File: src/rtl/pc_fetch_pkg.sv
// Shared types and constants for the instruction fetch stage.
// Holds the fetch FSM encoding and PC stepping constants.
package pc_fetch_pkg;

    typedef enum logic [1:0] {
        ST_BOOT = 2'd0,
        ST_RUN  = 2'd1,
        ST_HALT = 2'd2
    } fetch_state_t;

    localparam logic [31:0] HALT_WORD = 32'h0;
    localparam int unsigned PC_INC    = 4;

    function automatic logic is_misaligned(input logic [1:0] lsb);
        return lsb != 2'b00;
    endfunction

endpackage

File: src/rtl/pc_fetch_if.sv
// Fetch-stage bus: instruction memory port, redirect request
// and the IF/ID handoff towards decode.
interface pc_fetch_if #(
    parameter int INS_WIDTH  = 32,
    parameter int ADDR_DEPTH = 64
);
    logic [ADDR_DEPTH-1:0] read_address;
    logic [INS_WIDTH-1:0]  instruction_in;
    logic                  redirect_valid;
    logic [ADDR_DEPTH-1:0] redirect_target;
    logic                  id_ready;
    logic                  if_valid;
    logic [INS_WIDTH-1:0]  if_instr;
    logic [ADDR_DEPTH-1:0] if_pc;
    logic                  fetch_err;
    logic                  halted;

    modport master (
        output read_address,
        output if_valid,
        output if_instr,
        output if_pc,
        output fetch_err,
        output halted,
        input  instruction_in,
        input  redirect_valid,
        input  redirect_target,
        input  id_ready
    );

    modport slave (
        input  read_address,
        input  if_valid,
        input  if_instr,
        input  if_pc,
        input  fetch_err,
        input  halted,
        output instruction_in,
        output redirect_valid,
        output redirect_target,
        output id_ready
    );
endinterface

File: src/rtl/pc_fetch_pc_reg.sv
// Program counter register: load has priority over increment,
// otherwise the value holds. Increment wraps naturally.
module pc_reg
    import pc_fetch_pkg::*;
#(
    parameter int                    ADDR_DEPTH = 64,
    parameter logic [ADDR_DEPTH-1:0] RESET_PC   = '0
) (
    input  logic                  clk,
    input  logic                  reset,
    input  logic                  i_load,
    input  logic [ADDR_DEPTH-1:0] i_load_pc,
    input  logic                  i_inc,
    output logic [ADDR_DEPTH-1:0] o_pc
);
    logic [ADDR_DEPTH-1:0] r_pc;

    always_ff @(posedge clk or negedge reset) begin
        if (!reset) begin
            r_pc <= RESET_PC;
        end else if (i_load) begin
            r_pc <= i_load_pc;
        end else if (i_inc) begin
            r_pc <= r_pc + ADDR_DEPTH'(PC_INC);
        end
    end

    assign o_pc = r_pc;
endmodule

File: src/rtl/pc_fetch.sv
// Instruction fetch stage: BOOT/RUN/HALT control, PC stepping
// and the registered IF/ID bundle handed to decode.
module pc_fetch
    import pc_fetch_pkg::*;
#(
    parameter int                    INS_WIDTH  = 32,
    parameter int                    ADDR_DEPTH = 64,
    parameter logic [ADDR_DEPTH-1:0] RESET_PC   = '0
) (
    input logic        clk,
    input logic        reset,
    pc_fetch_if.master bus
);
    fetch_state_t          r_state;
    logic                  r_if_valid;
    logic [INS_WIDTH-1:0]  r_if_instr;
    logic [ADDR_DEPTH-1:0] r_if_pc;
    logic                  r_fetch_err;
    logic                  r_halted;

    logic [ADDR_DEPTH-1:0] w_pc;
    logic [ADDR_DEPTH-1:0] w_load_pc;
    logic                  w_redirect;
    logic                  w_capture;
    logic                  w_halt_word;
    logic                  w_pc_inc;
    logic                  w_halt_cap;
    logic                  w_halt_idle;
    logic                  w_misaligned;

    // Redirects are only honoured once the memory preload cycle is over.
    assign w_redirect   = bus.redirect_valid && (r_state != ST_BOOT);
    assign w_capture    = (r_state == ST_RUN)
                        && (!r_if_valid || bus.id_ready)
                        && !bus.redirect_valid;
    assign w_halt_word  = bus.instruction_in
                        == INS_WIDTH'(HALT_WORD);
    assign w_pc_inc     = w_capture && !w_halt_word;
    assign w_halt_cap   = w_capture && w_halt_word;
    assign w_halt_idle  = (r_state == ST_HALT)
                        && !bus.redirect_valid;
    assign w_misaligned = is_misaligned(bus.redirect_target[1:0]);
    assign w_load_pc    = {bus.redirect_target[ADDR_DEPTH-1:2], 2'b00};

    pc_reg #(
        .ADDR_DEPTH (ADDR_DEPTH),
        .RESET_PC   (RESET_PC)
    ) u_pc_reg (
        .clk       (clk),
        .reset     (reset),
        .i_load    (w_redirect),
        .i_load_pc (w_load_pc),
        .i_inc     (w_pc_inc),
        .o_pc      (w_pc)
    );

    always_ff @(posedge clk or negedge reset) begin
        if (!reset) begin
            r_state     <= ST_BOOT;
            r_if_valid  <= 1'b0;
            r_if_instr  <= '0;
            r_if_pc     <= '0;
            r_fetch_err <= 1'b0;
            r_halted    <= 1'b0;
        end else begin
            r_fetch_err <= 1'b0;
            unique case (1'b1)
                (r_state == ST_BOOT): begin
                    r_state  <= ST_RUN;
                    r_halted <= 1'b0;
                end
                w_redirect: begin
                    r_state     <= ST_RUN;
                    r_halted    <= 1'b0;
                    r_if_valid  <= 1'b0;
                    r_fetch_err <= w_misaligned;
                end
                w_pc_inc: begin
                    r_if_instr <= bus.instruction_in;
                    r_if_pc    <= w_pc;
                    r_if_valid <= 1'b1;
                end
                w_halt_cap: begin
                    r_state  <= ST_HALT;
                    r_halted <= 1'b1;
                    if (bus.id_ready) r_if_valid <= 1'b0;
                end
                w_halt_idle: begin
                    if (bus.id_ready) r_if_valid <= 1'b0;
                end
                default: begin
                end
            endcase
        end
    end

    assign bus.read_address = {2'b00, w_pc[ADDR_DEPTH-1:2]};
    assign bus.if_valid     = r_if_valid;
    assign bus.if_instr     = r_if_instr;
    assign bus.if_pc        = r_if_pc;
    assign bus.fetch_err    = r_fetch_err;
    assign bus.halted       = r_halted;
endmodule

File: src/flat_wrapper.sv
// flat-port wrapper written by rule: the top's interface ports become plain ports
module pc_fetch_flat import pc_fetch_pkg::*;
#(
    parameter int                    INS_WIDTH  = 32,
    parameter int                    ADDR_DEPTH = 64,
    parameter logic [ADDR_DEPTH-1:0] RESET_PC   = '0
)
  (clk, reset, bus_read_address, bus_if_valid, bus_if_instr, bus_if_pc, bus_fetch_err, bus_halted, bus_instruction_in, bus_redirect_valid, bus_redirect_target, bus_id_ready);
  pc_fetch_if #(.INS_WIDTH(INS_WIDTH), .ADDR_DEPTH(ADDR_DEPTH)) bus_i ();
  input logic clk;
  input logic reset;
  output wire logic [$bits(bus_i.read_address)-1:0] bus_read_address;
  output wire logic [$bits(bus_i.if_valid)-1:0] bus_if_valid;
  output wire logic [$bits(bus_i.if_instr)-1:0] bus_if_instr;
  output wire logic [$bits(bus_i.if_pc)-1:0] bus_if_pc;
  output wire logic [$bits(bus_i.fetch_err)-1:0] bus_fetch_err;
  output wire logic [$bits(bus_i.halted)-1:0] bus_halted;
  input wire logic [$bits(bus_i.instruction_in)-1:0] bus_instruction_in;
  input wire logic [$bits(bus_i.redirect_valid)-1:0] bus_redirect_valid;
  input wire logic [$bits(bus_i.redirect_target)-1:0] bus_redirect_target;
  input wire logic [$bits(bus_i.id_ready)-1:0] bus_id_ready;
  assign bus_read_address = bus_i.read_address;
  assign bus_if_valid = bus_i.if_valid;
  assign bus_if_instr = bus_i.if_instr;
  assign bus_if_pc = bus_i.if_pc;
  assign bus_fetch_err = bus_i.fetch_err;
  assign bus_halted = bus_i.halted;
  assign bus_i.instruction_in = bus_instruction_in;
  assign bus_i.redirect_valid = bus_redirect_valid;
  assign bus_i.redirect_target = bus_redirect_target;
  assign bus_i.id_ready = bus_id_ready;
  pc_fetch #(.INS_WIDTH(INS_WIDTH), .ADDR_DEPTH(ADDR_DEPTH), .RESET_PC(RESET_PC)) u_core (.clk(clk), .reset(reset), .bus(bus_i));
endmodule
File: config.mk
export PLATFORM = asap7
export DESIGN_NAME = pc_fetch_flat
export DESIGN_NICKNAME = d
export VERILOG_FILES = /design/src/rtl/pc_fetch_pkg.sv /design/src/rtl/pc_fetch_if.sv /design/src/rtl/pc_fetch_pc_reg.sv /design/src/rtl/pc_fetch.sv /design/src/flat_wrapper.sv
export SDC_FILE = /design/constraint.sdc
export NUM_CORES = 1
export LEC_CHECK = 0
export BUFFER_PORTS_ARGS = -buffer_cell BUFx2_ASAP7_75t_R
export CAP_MARGIN = 25
export CORE_MARGIN = 1
export CORE_UTILIZATION = 54
export CORNER = WC
export DETAILED_ROUTE_END_ITERATION = 10
export PLACE_DENSITY = 0.83
export SLEW_MARGIN = 0
export SYNTH_ARGS = -nofsm -noshare
export SYNTH_HDL_FRONTEND = slang
export SYNTH_SLANG_ARGS = --single-unit
File: constraint.sdc
# times in ps, capacitances in fF
create_clock -name clk -period 711 [get_ports clk]
set_input_delay 35.55 -clock clk [delete_from_list [all_inputs] [get_ports clk]]
set_output_delay 35.55 -clock clk [all_outputs]
set_load 0.5 [all_outputs]
==> results.json, run 1 <==
{
  "synth_fa_ha_area_frac": 0,
  "p_leak_nw": 1600,
  "start_kind": "flip-flop",
  "hpwl_um": 2480,
  "synth_compound_area_frac": 0.200,
  "drive_gt1_frac": 0.445,
  "clk_path_buf_depth": 2,
  "root_buffer": "BUFx4",
  "synth_warnings": 1,
  "grt.total_usage": 0.144,
  "final_hold_viol_count": 1,
  "grt_max_degree": 90,
  "drtIter0Drc": 316,
  "drtPass1Iterations": 6,
  "place.gp.congestion": 0.606,
  "port_buffers": 258,
  "critPathCaptureType": "flip-flop",
  "ys_seq_area_frac": 0.484,
  "crit_path_top_delay_cell": "OR5x1",
  "ys_seq_elements": 160,
  "rsz0062_at_grt": "false",
  "cp_slowest_stage_delay_ps": 110,
  "syn_to_final_growth_pct": 38.3,
  "fp.dieArea_um2": 297,
  "period_share": 0.933,
  "synth-xor-area-share": 0.0115,
  "finClkSkew_ps": 9.09,
  "grt_pass1_wl_um": 5540,
  "fp.dieW_um": 17.2,
  "syn_inst": 930,
  "worst-path-buf-inv": 0,
  "slew_headroom": 0.202,
  "crit_cells": 7,
  "insertion_delay_ps": 125,
  "period_needed_ps": 663,
  "min_path_type": "input port to async pin",
  "postLayoutCellArea_um2": 173,
  "critical-path-top-delay-family": "simple AND/OR/NAND/NOR gates",
  "synth_comb_area_leader": "simple AND/OR/NAND/NOR gates",
  "synth_top_cell_area_share": 0.484,
  "drv_slew": 0,
  "rows": 56,
  "io_pins": 263,
  "vias": 11740,
  "n_antenna_cell": 0,
  "r2r-end": "u_core.u_pc_reg.o_pc[59]$_DFFE_PN0P_",
  "crit_required_ps": 824,
  "drtAntennaViolNets": 0,
  "hold-worst-slack_ps": -2.94,
  "postCtsSetupBuffers": 0,
  "coreArea_um2": 229,
  "numCtsBuffers": 17,
  "cts_tree": "done",
  "layout_common_cells": "484 x BUFx2, 179 x INVx1, 160 x DFFASRHQNx1, 160 x TIEHIx1, 100 x AO21x1",
  "r2r_cells": 7,
  "floorplan.initialDensity": 0.546,
  "grt_pass1_vias": 10815,
  "r2r_start": "u_core.u_pc_reg.o_pc[6]$_DFFE_PN0P_",
  "htree_levels": 4,
  "die_h_um": 17.2,
  "peakVddDrop_uv": 1590,
  "critPathMaxFanout": 6,
  "synth_top_area_cell": "DFFASRHQNx1",
  "syn-cell-area_um2": 125,
  "placed_area_um2": 153,
  "wl_per_cell_um": 2.14,
  "path_cells": "OR5x1, OR5x1, OR3x1, OR3x1, OR5x1, AO32x1, AO21x1",
  "final_common_cell": "BUFx2",
  "drt-total-wl_um": 3570,
  "overflow": 0,
  "failed_checks": "negative hold slack",
  "synth.avg_cell_area_um2": 0.135,
  "power_density_nw_per_um2": 3420,
  "drc": 0,
  "setup-violations-final": 0,
  "clkSlewWorstSetupHoldPaths_ps": 25,
  "max_freq_mhz": 1510,
  "via_per_inst": 7.02,
  "worst_pin_slew_ps": 255,
  "arrival_ps": 776,
  "synth_area_leaders": "DFFASRHQNx1 48%, AO21x1 7.0%, OA21x2 6.8%",
  "maxCapViolations": 0,
  "yosysUniqueCellTypes": 29,
  "path_class": "flip-flop to flip-flop",
  "worst_path_most_repeated_cell": "OR5x1",
  "ff2ff_setup_slack_ps": 48,
  "synth_simple_gate_area_frac": 0.208,
  "cts_sinks": 160,
  "nets": 1649,
  "tns_ps": 0,
  "status": "finished, violations left"
}
## worst min-delay path, cell delays in order
cell   delay (ps)
BUFx2          19
BUFx2          24
BUFx8          30
BUFx8          59
## registers in the layout (all words and copies together), names as in the netlist
register              flops
u_core.bus.if_instr      32
u_core.bus.fetch_err      1
u_core.bus.if_pc         62
u_core.r_state            1
u_core.u_pc_reg.o_pc     62
u_core.bus.halted         1
u_core.bus.if_valid       1
## report_power, final
part           leakage, nW  internal [mW]  switching (mW)
combinational         1100         0.0928          0.0796
sequential             395          0.216          0.0224
clock                 97.6         0.0975          0.0831
## area by class of cell
type                    count  area (um^2)
flip-flops and latches    160         60.7
fillers                  1096         56.0
multi-input cells         533         52.7
repair buffers            494         36.6
inverters                 179         7.83
tie cells                 164         7.17
clock buffers              21         4.02
well taps                 112         3.27
clock inverters            10         1.14
## routing by layer
metal  part of all wire  wire length [um]  global-route usage  vias up
M4                 0.16               564              0.0520      172
M2                 0.30              1080               0.317     6183
M7                    0                 0                   0        -
M5                0.035               124              0.0345        2
M1                    -                 -                   -     4184
M3                 0.50              1800               0.300     1199
M6                    0                 0                   0        0
## Yosys cell counts
cell type    instances
AO22x1               4
INVx1              179
NAND3x1              1
AO221x1             10
AO21x2               1
AND4x1               4
NOR2x1              31
AO222x2              4
NOR3x1               3
OR4x1               55
OAI21x1              8
XNOR2x2              9
AOI211x1             2
AOI21x1              3
OR5x1               19
OA211x2              6
AO21x1             100
DFFASRHQNx1        160
OR3x1               28
AO32x1              23
TIEHIx1              1
NAND2x1             68
OA21x2              84
BUFx3                1
AND2x2              46
BUFx2               55
OR2x2               19
AND3x1               5
TIELOx1              1
## worst max path at each step
stage | startpoint | to
global route | u_core.u_pc_reg.o_pc[6]$_DFFE_PN0P_ | u_core.u_pc_reg.o_pc[59]$_DFFE_PN0P_
global placement | u_core.u_pc_reg.o_pc[6]$_DFFE_PN0P_ | u_core.u_pc_reg.o_pc[59]$_DFFE_PN0P_
detailed placement | u_core.u_pc_reg.o_pc[6]$_DFFE_PN0P_ | u_core.u_pc_reg.o_pc[59]$_DFFE_PN0P_
floorplan | u_core.u_pc_reg.o_pc[4]$_DFFE_PN0P_ | u_core.u_pc_reg.o_pc[57]$_DFFE_PN0P_
CTS | u_core.u_pc_reg.o_pc[6]$_DFFE_PN0P_ | u_core.u_pc_reg.o_pc[59]$_DFFE_PN0P_
finish | u_core.u_pc_reg.o_pc[6]$_DFFE_PN0P_ | u_core.u_pc_reg.o_pc[59]$_DFFE_PN0P_
## through the flow
stage | cells | total power [mW] | util | hold slack (ps) | worst slack, ps
after floorplan | 1092 | 0.334 | - | 7.30 | 86.2
after global placement | 1428 | 0.394 | 0.665 | 59.5 | 74.4
after detailed placement | 1428 | 0.396 | 0.665 | 61.3 | 62.0
after CTS | 1671 | 0.590 | 0.755 | 0.405 | 53.5
after global routing | 1673 | 0.610 | 0.756 | 0.0415 | 33.9
final | 1673 | 0.593 | 0.756 | -2.94 | 47.6
## what timing repair did
action / in CTS / in global routing
hold endpoints to repair: 187 / 2
setup endpoints to repair: 0 / 0
hold buffers: 212 / 2
## logic make-up (layout without fill, tap and decap cells)
kind of cell    after synthesis  count (layout)
compound gates              245             245
xor+xnor                      9               9
buf+inv                     235             704
simple gates                279             279
flops                       160             160
other cells                   2             164
(Power assumes the default switching activity.)
==> inputs of run 2 (changes only) <==
--- a/config.mk
+++ b/config.mk
@@ -8,10 +8,11 @@
 export BUFFER_PORTS_ARGS = -buffer_cell BUFx2_ASAP7_75t_R
 export CAP_MARGIN = 25
 export CORE_MARGIN = 1
-export CORE_UTILIZATION = 54
+export CORE_UTILIZATION = 45
 export CORNER = WC
 export DETAILED_ROUTE_END_ITERATION = 10
-export PLACE_DENSITY = 0.83
+export MAX_ROUTING_LAYER = M5
+export PLACE_DENSITY = 0.72
 export SLEW_MARGIN = 0
 export SYNTH_ARGS = -nofsm -noshare
 export SYNTH_HDL_FRONTEND = slang
==> results.json, run 2 (synthesis results as in run 1) <==
{
  "nets": 1662,
  "max_freq_mhz": 1500,
  "cts_sinks": 160,
  "fp.dieArea_um2": 349,
  "floorplan.initialDensity": 0.458,
  "worst_pin_slew_ps": 230,
  "cts_hold_buf": 222,
  "cp_slowest_stage_delay_ps": 111,
  "numCtsBuffers": 17,
  "p_leak_nw": 1610,
  "status": "finished clean",
  "period_needed_ps": 668,
  "hpwl_um": 2550,
  "crit_required_ps": 832,
  "finClkSkew_ps": 12.1,
  "ff2ff_setup_slack_ps": 43,
  "crit_path_top_delay_cell": "DFFASRHQNx1",
  "n_antenna_cell": 0,
  "coreArea_um2": 274,
  "wl_per_cell_um": 2.12,
  "clk_path_buf_depth": 2,
  "grt_max_degree": 90,
  "multiInputGateArea_um2": 52.7,
  "final_common_cell": "BUFx2",
  "htree_levels": 4,
  "placed_cells": 1438,
  "power_density_nw_per_um2": 3440,
  "fillCellCount": 1426,
  "arrival_ps": 789,
  "setup_slack_ps": 42.8,
  "clkSlewWorstSetupHoldPaths_ps": 26,
  "cts_tree": "done",
  "postCtsSetupBuffers": 0,
  "drtPass1Iterations": 4,
  "via_per_inst": 6.83,
  "setup-violations-final": 0,
  "start_kind": "flip-flop",
  "min_path_type": "input port to flip-flop",
  "dp_slack_ps": 72.5,
  "regArea_um2": 60.7,
  "fp.dieW_um": 18.7,
  "min_from": "bus_redirect_target[60]",
  "place.gp.congestion": 0.663,
  "tns_ps": 0,
  "io_pins": 263,
  "root_buffer": "BUFx4",
  "startpoint": "u_core.u_pc_reg.o_pc[5]$_DFFE_PN0P_",
  "path_class": "flip-flop to flip-flop",
  "syn_to_final_growth_pct": 39.9,
  "final_cells": 1697,
  "grt_pass1_wl_um": 5510,
  "drt-total-wl_um": 3590,
  "rsz0062_at_grt": "false",
  "drive_gt1_frac": 0.450,
  "rows": 61,
  "period_share": 0.940,
  "overflow": 0,
  "maxCapViolations": 0,
  "drtIter0Drc": 299,
  "critPathCaptureType": "flip-flop",
  "drv_slew": 0,
  "grt.total_usage": 0.162,
  "insertion_delay_ps": 133,
  "grt_pass1_vias": 10754,
  "drc": 0,
  "peakVddDrop_uv": 2190,
  "slew_headroom": 0.280,
  "r2r_start": "u_core.u_pc_reg.o_pc[5]$_DFFE_PN0P_",
  "path_cells": "OR5x1, OR5x1, BUFx2, OR3x1, OR3x1, OA21x2, OA21x2, AO221x1, BUFx2",
  "die_h_um": 18.7,
  "final_hold_viol_count": 0,
  "drtAntennaViolNets": 0,
  "layout_common_cells": "501 x BUFx2, 179 x INVx1, 160 x DFFASRHQNx1, 160 x TIEHIx1, 100 x AO21x1",
  "vias": 11589,
  "critPathMaxFanout": 11,
  "port_buffers": 258
}
## run 2: critical path, delay by kind of cell, from the launching register on
kind                   cells  cell delay (ps)
AOI/OAI and AO/OA          3              126
buffers and inverters      2               93
DFF                        1              111
and+or+nand+nor            4              324
## run 2: routing by layer
metal | share of wire | wire length, um | global-route usage | vias to the layer above
M7 | 0 | 0 | - | -
M6 | 0 | 0 | - | 0
M5 | 0.035 | 126 | 0.0313 | 0
M4 | 0.16 | 564 | 0.0555 | 159
M3 | 0.48 | 1730 | 0.249 | 1086
M2 | 0.33 | 1170 | 0.274 | 6133
M1 | - | - | - | 4211
## run 2: per-stage QoR
| stage | power (mW) | area, um^2 | hold WS (ps) | util |
|---|---|---|---|---|
| after global placement | 0.395 | 153 | 59.0 | 0.557 |
| after CTS | 0.602 | 175 | 0.198 | 0.639 |
| after detailed placement | 0.396 | 153 | 60.8 | 0.557 |
| after floorplan | 0.334 | 132 | 7.30 | - |
| after global routing | 0.621 | 175 | 2.37 | 0.640 |
| final | 0.602 | 175 | 6.57 | 0.640 |
## run 2: final timing paths
path / end / cells after the start
hold / removal: u_core.u_pc_reg.o_pc[60]$_DFFE_PN0P_ / 4
min in group asynchronous: u_core.bus.if_pc[63]$_DFFE_PN0P_ / 5
max in group asynchronous: u_core.bus.if_instr[17]$_DFFE_PN0P_ / 5
setup / recovery: u_core.u_pc_reg.o_pc[54]$_DFFE_PN0P_ / 9
hold reg to reg: u_core.bus.if_instr[18]$_DFFE_PN0P_ / 2
setup reg to reg: u_core.u_pc_reg.o_pc[54]$_DFFE_PN0P_ / 9
## run 2: cell type report
| cell class | count | share of cell area |
|---|---|---|
| flip-flops and latches | 160 | 0.346 |
| multi-input cells | 533 | 0.300 |
| repair buffers | 507 | 0.213 |
| inverters | 179 | 0.0447 |
| tie cells | 164 | 0.0409 |
| clock buffers | 19 | 0.0214 |
| well taps | 122 | 0.0203 |
| clock inverters | 13 | 0.0131 |
## run 2: report_power, final
group	leakage, nW	internal, mW	switching, mW
Combinational	1110	0.0936	0.0784
Clock	102	0.0965	0.0935
Sequential	395	0.216	0.0232
Total	1610	0.406	0.195
==> inputs of run 3 (changes only) <==
--- a/config.mk
+++ b/config.mk
@@ -5,7 +5,7 @@
 export SDC_FILE = /design/constraint.sdc
 export NUM_CORES = 1
 export LEC_CHECK = 0
-export BUFFER_PORTS_ARGS = -buffer_cell BUFx2_ASAP7_75t_R
+export BUFFER_PORTS_ARGS = -buffer_cell BUFx3_ASAP7_75t_R
 export CAP_MARGIN = 25
 export CORE_MARGIN = 1
 export CORE_UTILIZATION = 45
==> results.json, run 3 (synthesis results as in run 1) <==
{
  "critPathMaxFanout": 11,
  "drive_gt1_frac": 0.450,
  "hpwl_um": 2560,
  "grt_pass1_vias": 10732,
  "n_antenna_cell": 0,
  "crit_path_top_delay_cell": "DFFASRHQNx1",
  "p_leak_nw": 1740,
  "postCtsSetupBuffers": 0,
  "clkSlewWorstSetupHoldPaths_ps": 28,
  "min_path_type": "input port to flip-flop",
  "status": "finished clean",
  "numCtsBuffers": 17,
  "finClkSkew_ps": 10.1,
  "tns_ps": 0,
  "cp_slowest_stage_delay_ps": 111,
  "root_buffer": "BUFx4",
  "io_pins": 263,
  "min_path_cells": 4,
  "min_from": "bus_redirect_target[51]",
  "grt.total_usage": 0.163,
  "period_share": 0.938,
  "final_hold_viol_count": 0,
  "via_per_inst": 6.78,
  "layout_common_cells": "258 x BUFx3, 242 x BUFx2, 179 x INVx1",
  "syn_to_final_growth_pct": 42.9,
  "die_h_um": 18.7,
  "path_class": "flip-flop to flip-flop",
  "port_buffers": 258,
  "critPathCaptureType": "flip-flop",
  "rows": 61,
  "fin_util": 0.654,
  "start_kind": "flip-flop",
  "drtAntennaViolNets": 0,
  "floorplan.initialDensity": 0.458,
  "crit_required_ps": 831,
  "hold-worst-slack_ps": 5.54,
  "setup-violations-final": 0,
  "cts_sinks": 160,
  "drtIter0Drc": 268,
  "grt_max_degree": 88,
  "path_cells": "OR5x1, OR5x1, BUFx2, OR3x1, OR3x1, OA21x2, OA21x2, AO221x1, BUFx2",
  "place.gp.congestion": 0.666,
  "grt_pass1_wl_um": 5550,
  "placed_area_um2": 157,
  "fp.dieArea_um2": 349,
  "finalPower_mw": 0.614,
  "slew_headroom": 0.142,
  "r2r_start": "u_core.u_pc_reg.o_pc[5]$_DFFE_PN0P_",
  "critical-path-top-delay-family": "simple AND/OR/NAND/NOR gates",
  "wl_per_cell_um": 2.12,
  "maxCapViolations": 0,
  "fillCellCount": 1423,
  "r2r_cells": 9,
  "htree_levels": 4,
  "overflow": 0,
  "clk_path_buf_depth": 2,
  "power_density_nw_per_um2": 3430,
  "drc": 0,
  "final_common_cell": "BUFx3",
  "worstHoldEndpoint": "u_core.u_pc_reg.o_pc[51]$_DFFE_PN0P_",
  "worst-path-buf-inv": 2,
  "vias": 11526,
  "fp.dieW_um": 18.7,
  "max_freq_mhz": 1500,
  "arrival_ps": 787,
  "peakVddDrop_uv": 2500,
  "drtPass1Iterations": 4,
  "drt-total-wl_um": 3600,
  "period_needed_ps": 667,
  "cts_tree": "done",
  "coreArea_um2": 274,
  "postLayoutCellArea_um2": 179,
  "cts_hold_buf": 224,
  "drv_slew": 0,
  "worst_pin_slew_ps": 274,
  "rsz0062_at_grt": "false",
  "ff2ff_setup_slack_ps": 44,
  "insertion_delay_ps": 129,
  "nets": 1664,
  "r2r-end": "u_core.u_pc_reg.o_pc[54]$_DFFE_PN0P_"
}
## run 3: cell count changes in the layout (fill, tap and decap cells not counted), sizes merged
cell     previous run  this run
BUF               526       527
CKINVDC             4         3
INV               188       190
## run 3: worst register-to-register path, stage by stage (launching register included)
cell and delay [ps]:
DFFASRHQNx1 111, OR5x1 108, OR5x1 100, BUFx2 63
OR3x1 62, OR3x1 59, OA21x2 45, OA21x2 36
AO221x1 47, BUFx2 31
## run 3: stage by stage
stage,setup slack [ps],std cells
floorplan,86.2,1092
global placement,81.1,1441
detailed placement,72.3,1441
CTS,48.2,1697
global route,34.5,1699
finish,44.1,1699
## run 3: area by class of cell
type	instances	area [um^2]	area share
Clock buffer	18	3.54	0.0198
Timing Repair Buffer	509	41.6	0.232
Tie cell	164	7.17	0.0400
Clock inverter	14	2.16	0.0120
Tap cell	122	3.56	0.0199
Multi-Input combinational cell	533	52.7	0.294
Sequential cell	160	60.7	0.339
Inverter	179	7.83	0.0437
## run 3: metal layers
layer / routed length, um / track usage / part of all wire / vias to the layer above
M2: 1230 / 0.281 / 0.34 / 6206
M4: 492 / 0.0498 / 0.14 / 132
M5: 104 / 0.0272 / 0.029 / 0
M7: 0 / - / 0 / -
M6: 0 / - / 0 / 0
M1: - / - / - / 4215
M3: 1780 / 0.255 / 0.49 / 973
## run 3: how the worst max path moves through the flow
| stage | start | end | slack [ps] | cells past startpoint |
|---|---|---|---|---|
| after CTS | u_core.u_pc_reg.o_pc[5]$_DFFE_PN0P_ | u_core.u_pc_reg.o_pc[54]$_DFFE_PN0P_ | 48 | 9 |
| after floorplan | u_core.u_pc_reg.o_pc[4]$_DFFE_PN0P_ | u_core.u_pc_reg.o_pc[57]$_DFFE_PN0P_ | 86 | 8 |
| after global routing | u_core.u_pc_reg.o_pc[5]$_DFFE_PN0P_ | u_core.u_pc_reg.o_pc[54]$_DFFE_PN0P_ | 35 | 9 |
| final | u_core.u_pc_reg.o_pc[5]$_DFFE_PN0P_ | u_core.u_pc_reg.o_pc[54]$_DFFE_PN0P_ | 44 | 9 |
| after global placement | u_core.u_pc_reg.o_pc[6]$_DFFE_PN0P_ | u_core.u_pc_reg.o_pc[59]$_DFFE_PN0P_ | 81 | 7 |
| after detailed placement | u_core.u_pc_reg.o_pc[6]$_DFFE_PN0P_ | u_core.u_pc_reg.o_pc[59]$_DFFE_PN0P_ | 72 | 7 |
## run 3: power by group
group | switching, mW | total, mW | leakage [nW] | internal [mW]
clock | 0.0931 | 0.185 | 99.5 | 0.0922
sequential | 0.0232 | 0.239 | 395 | 0.216
combinational | 0.0797 | 0.189 | 1250 | 0.108
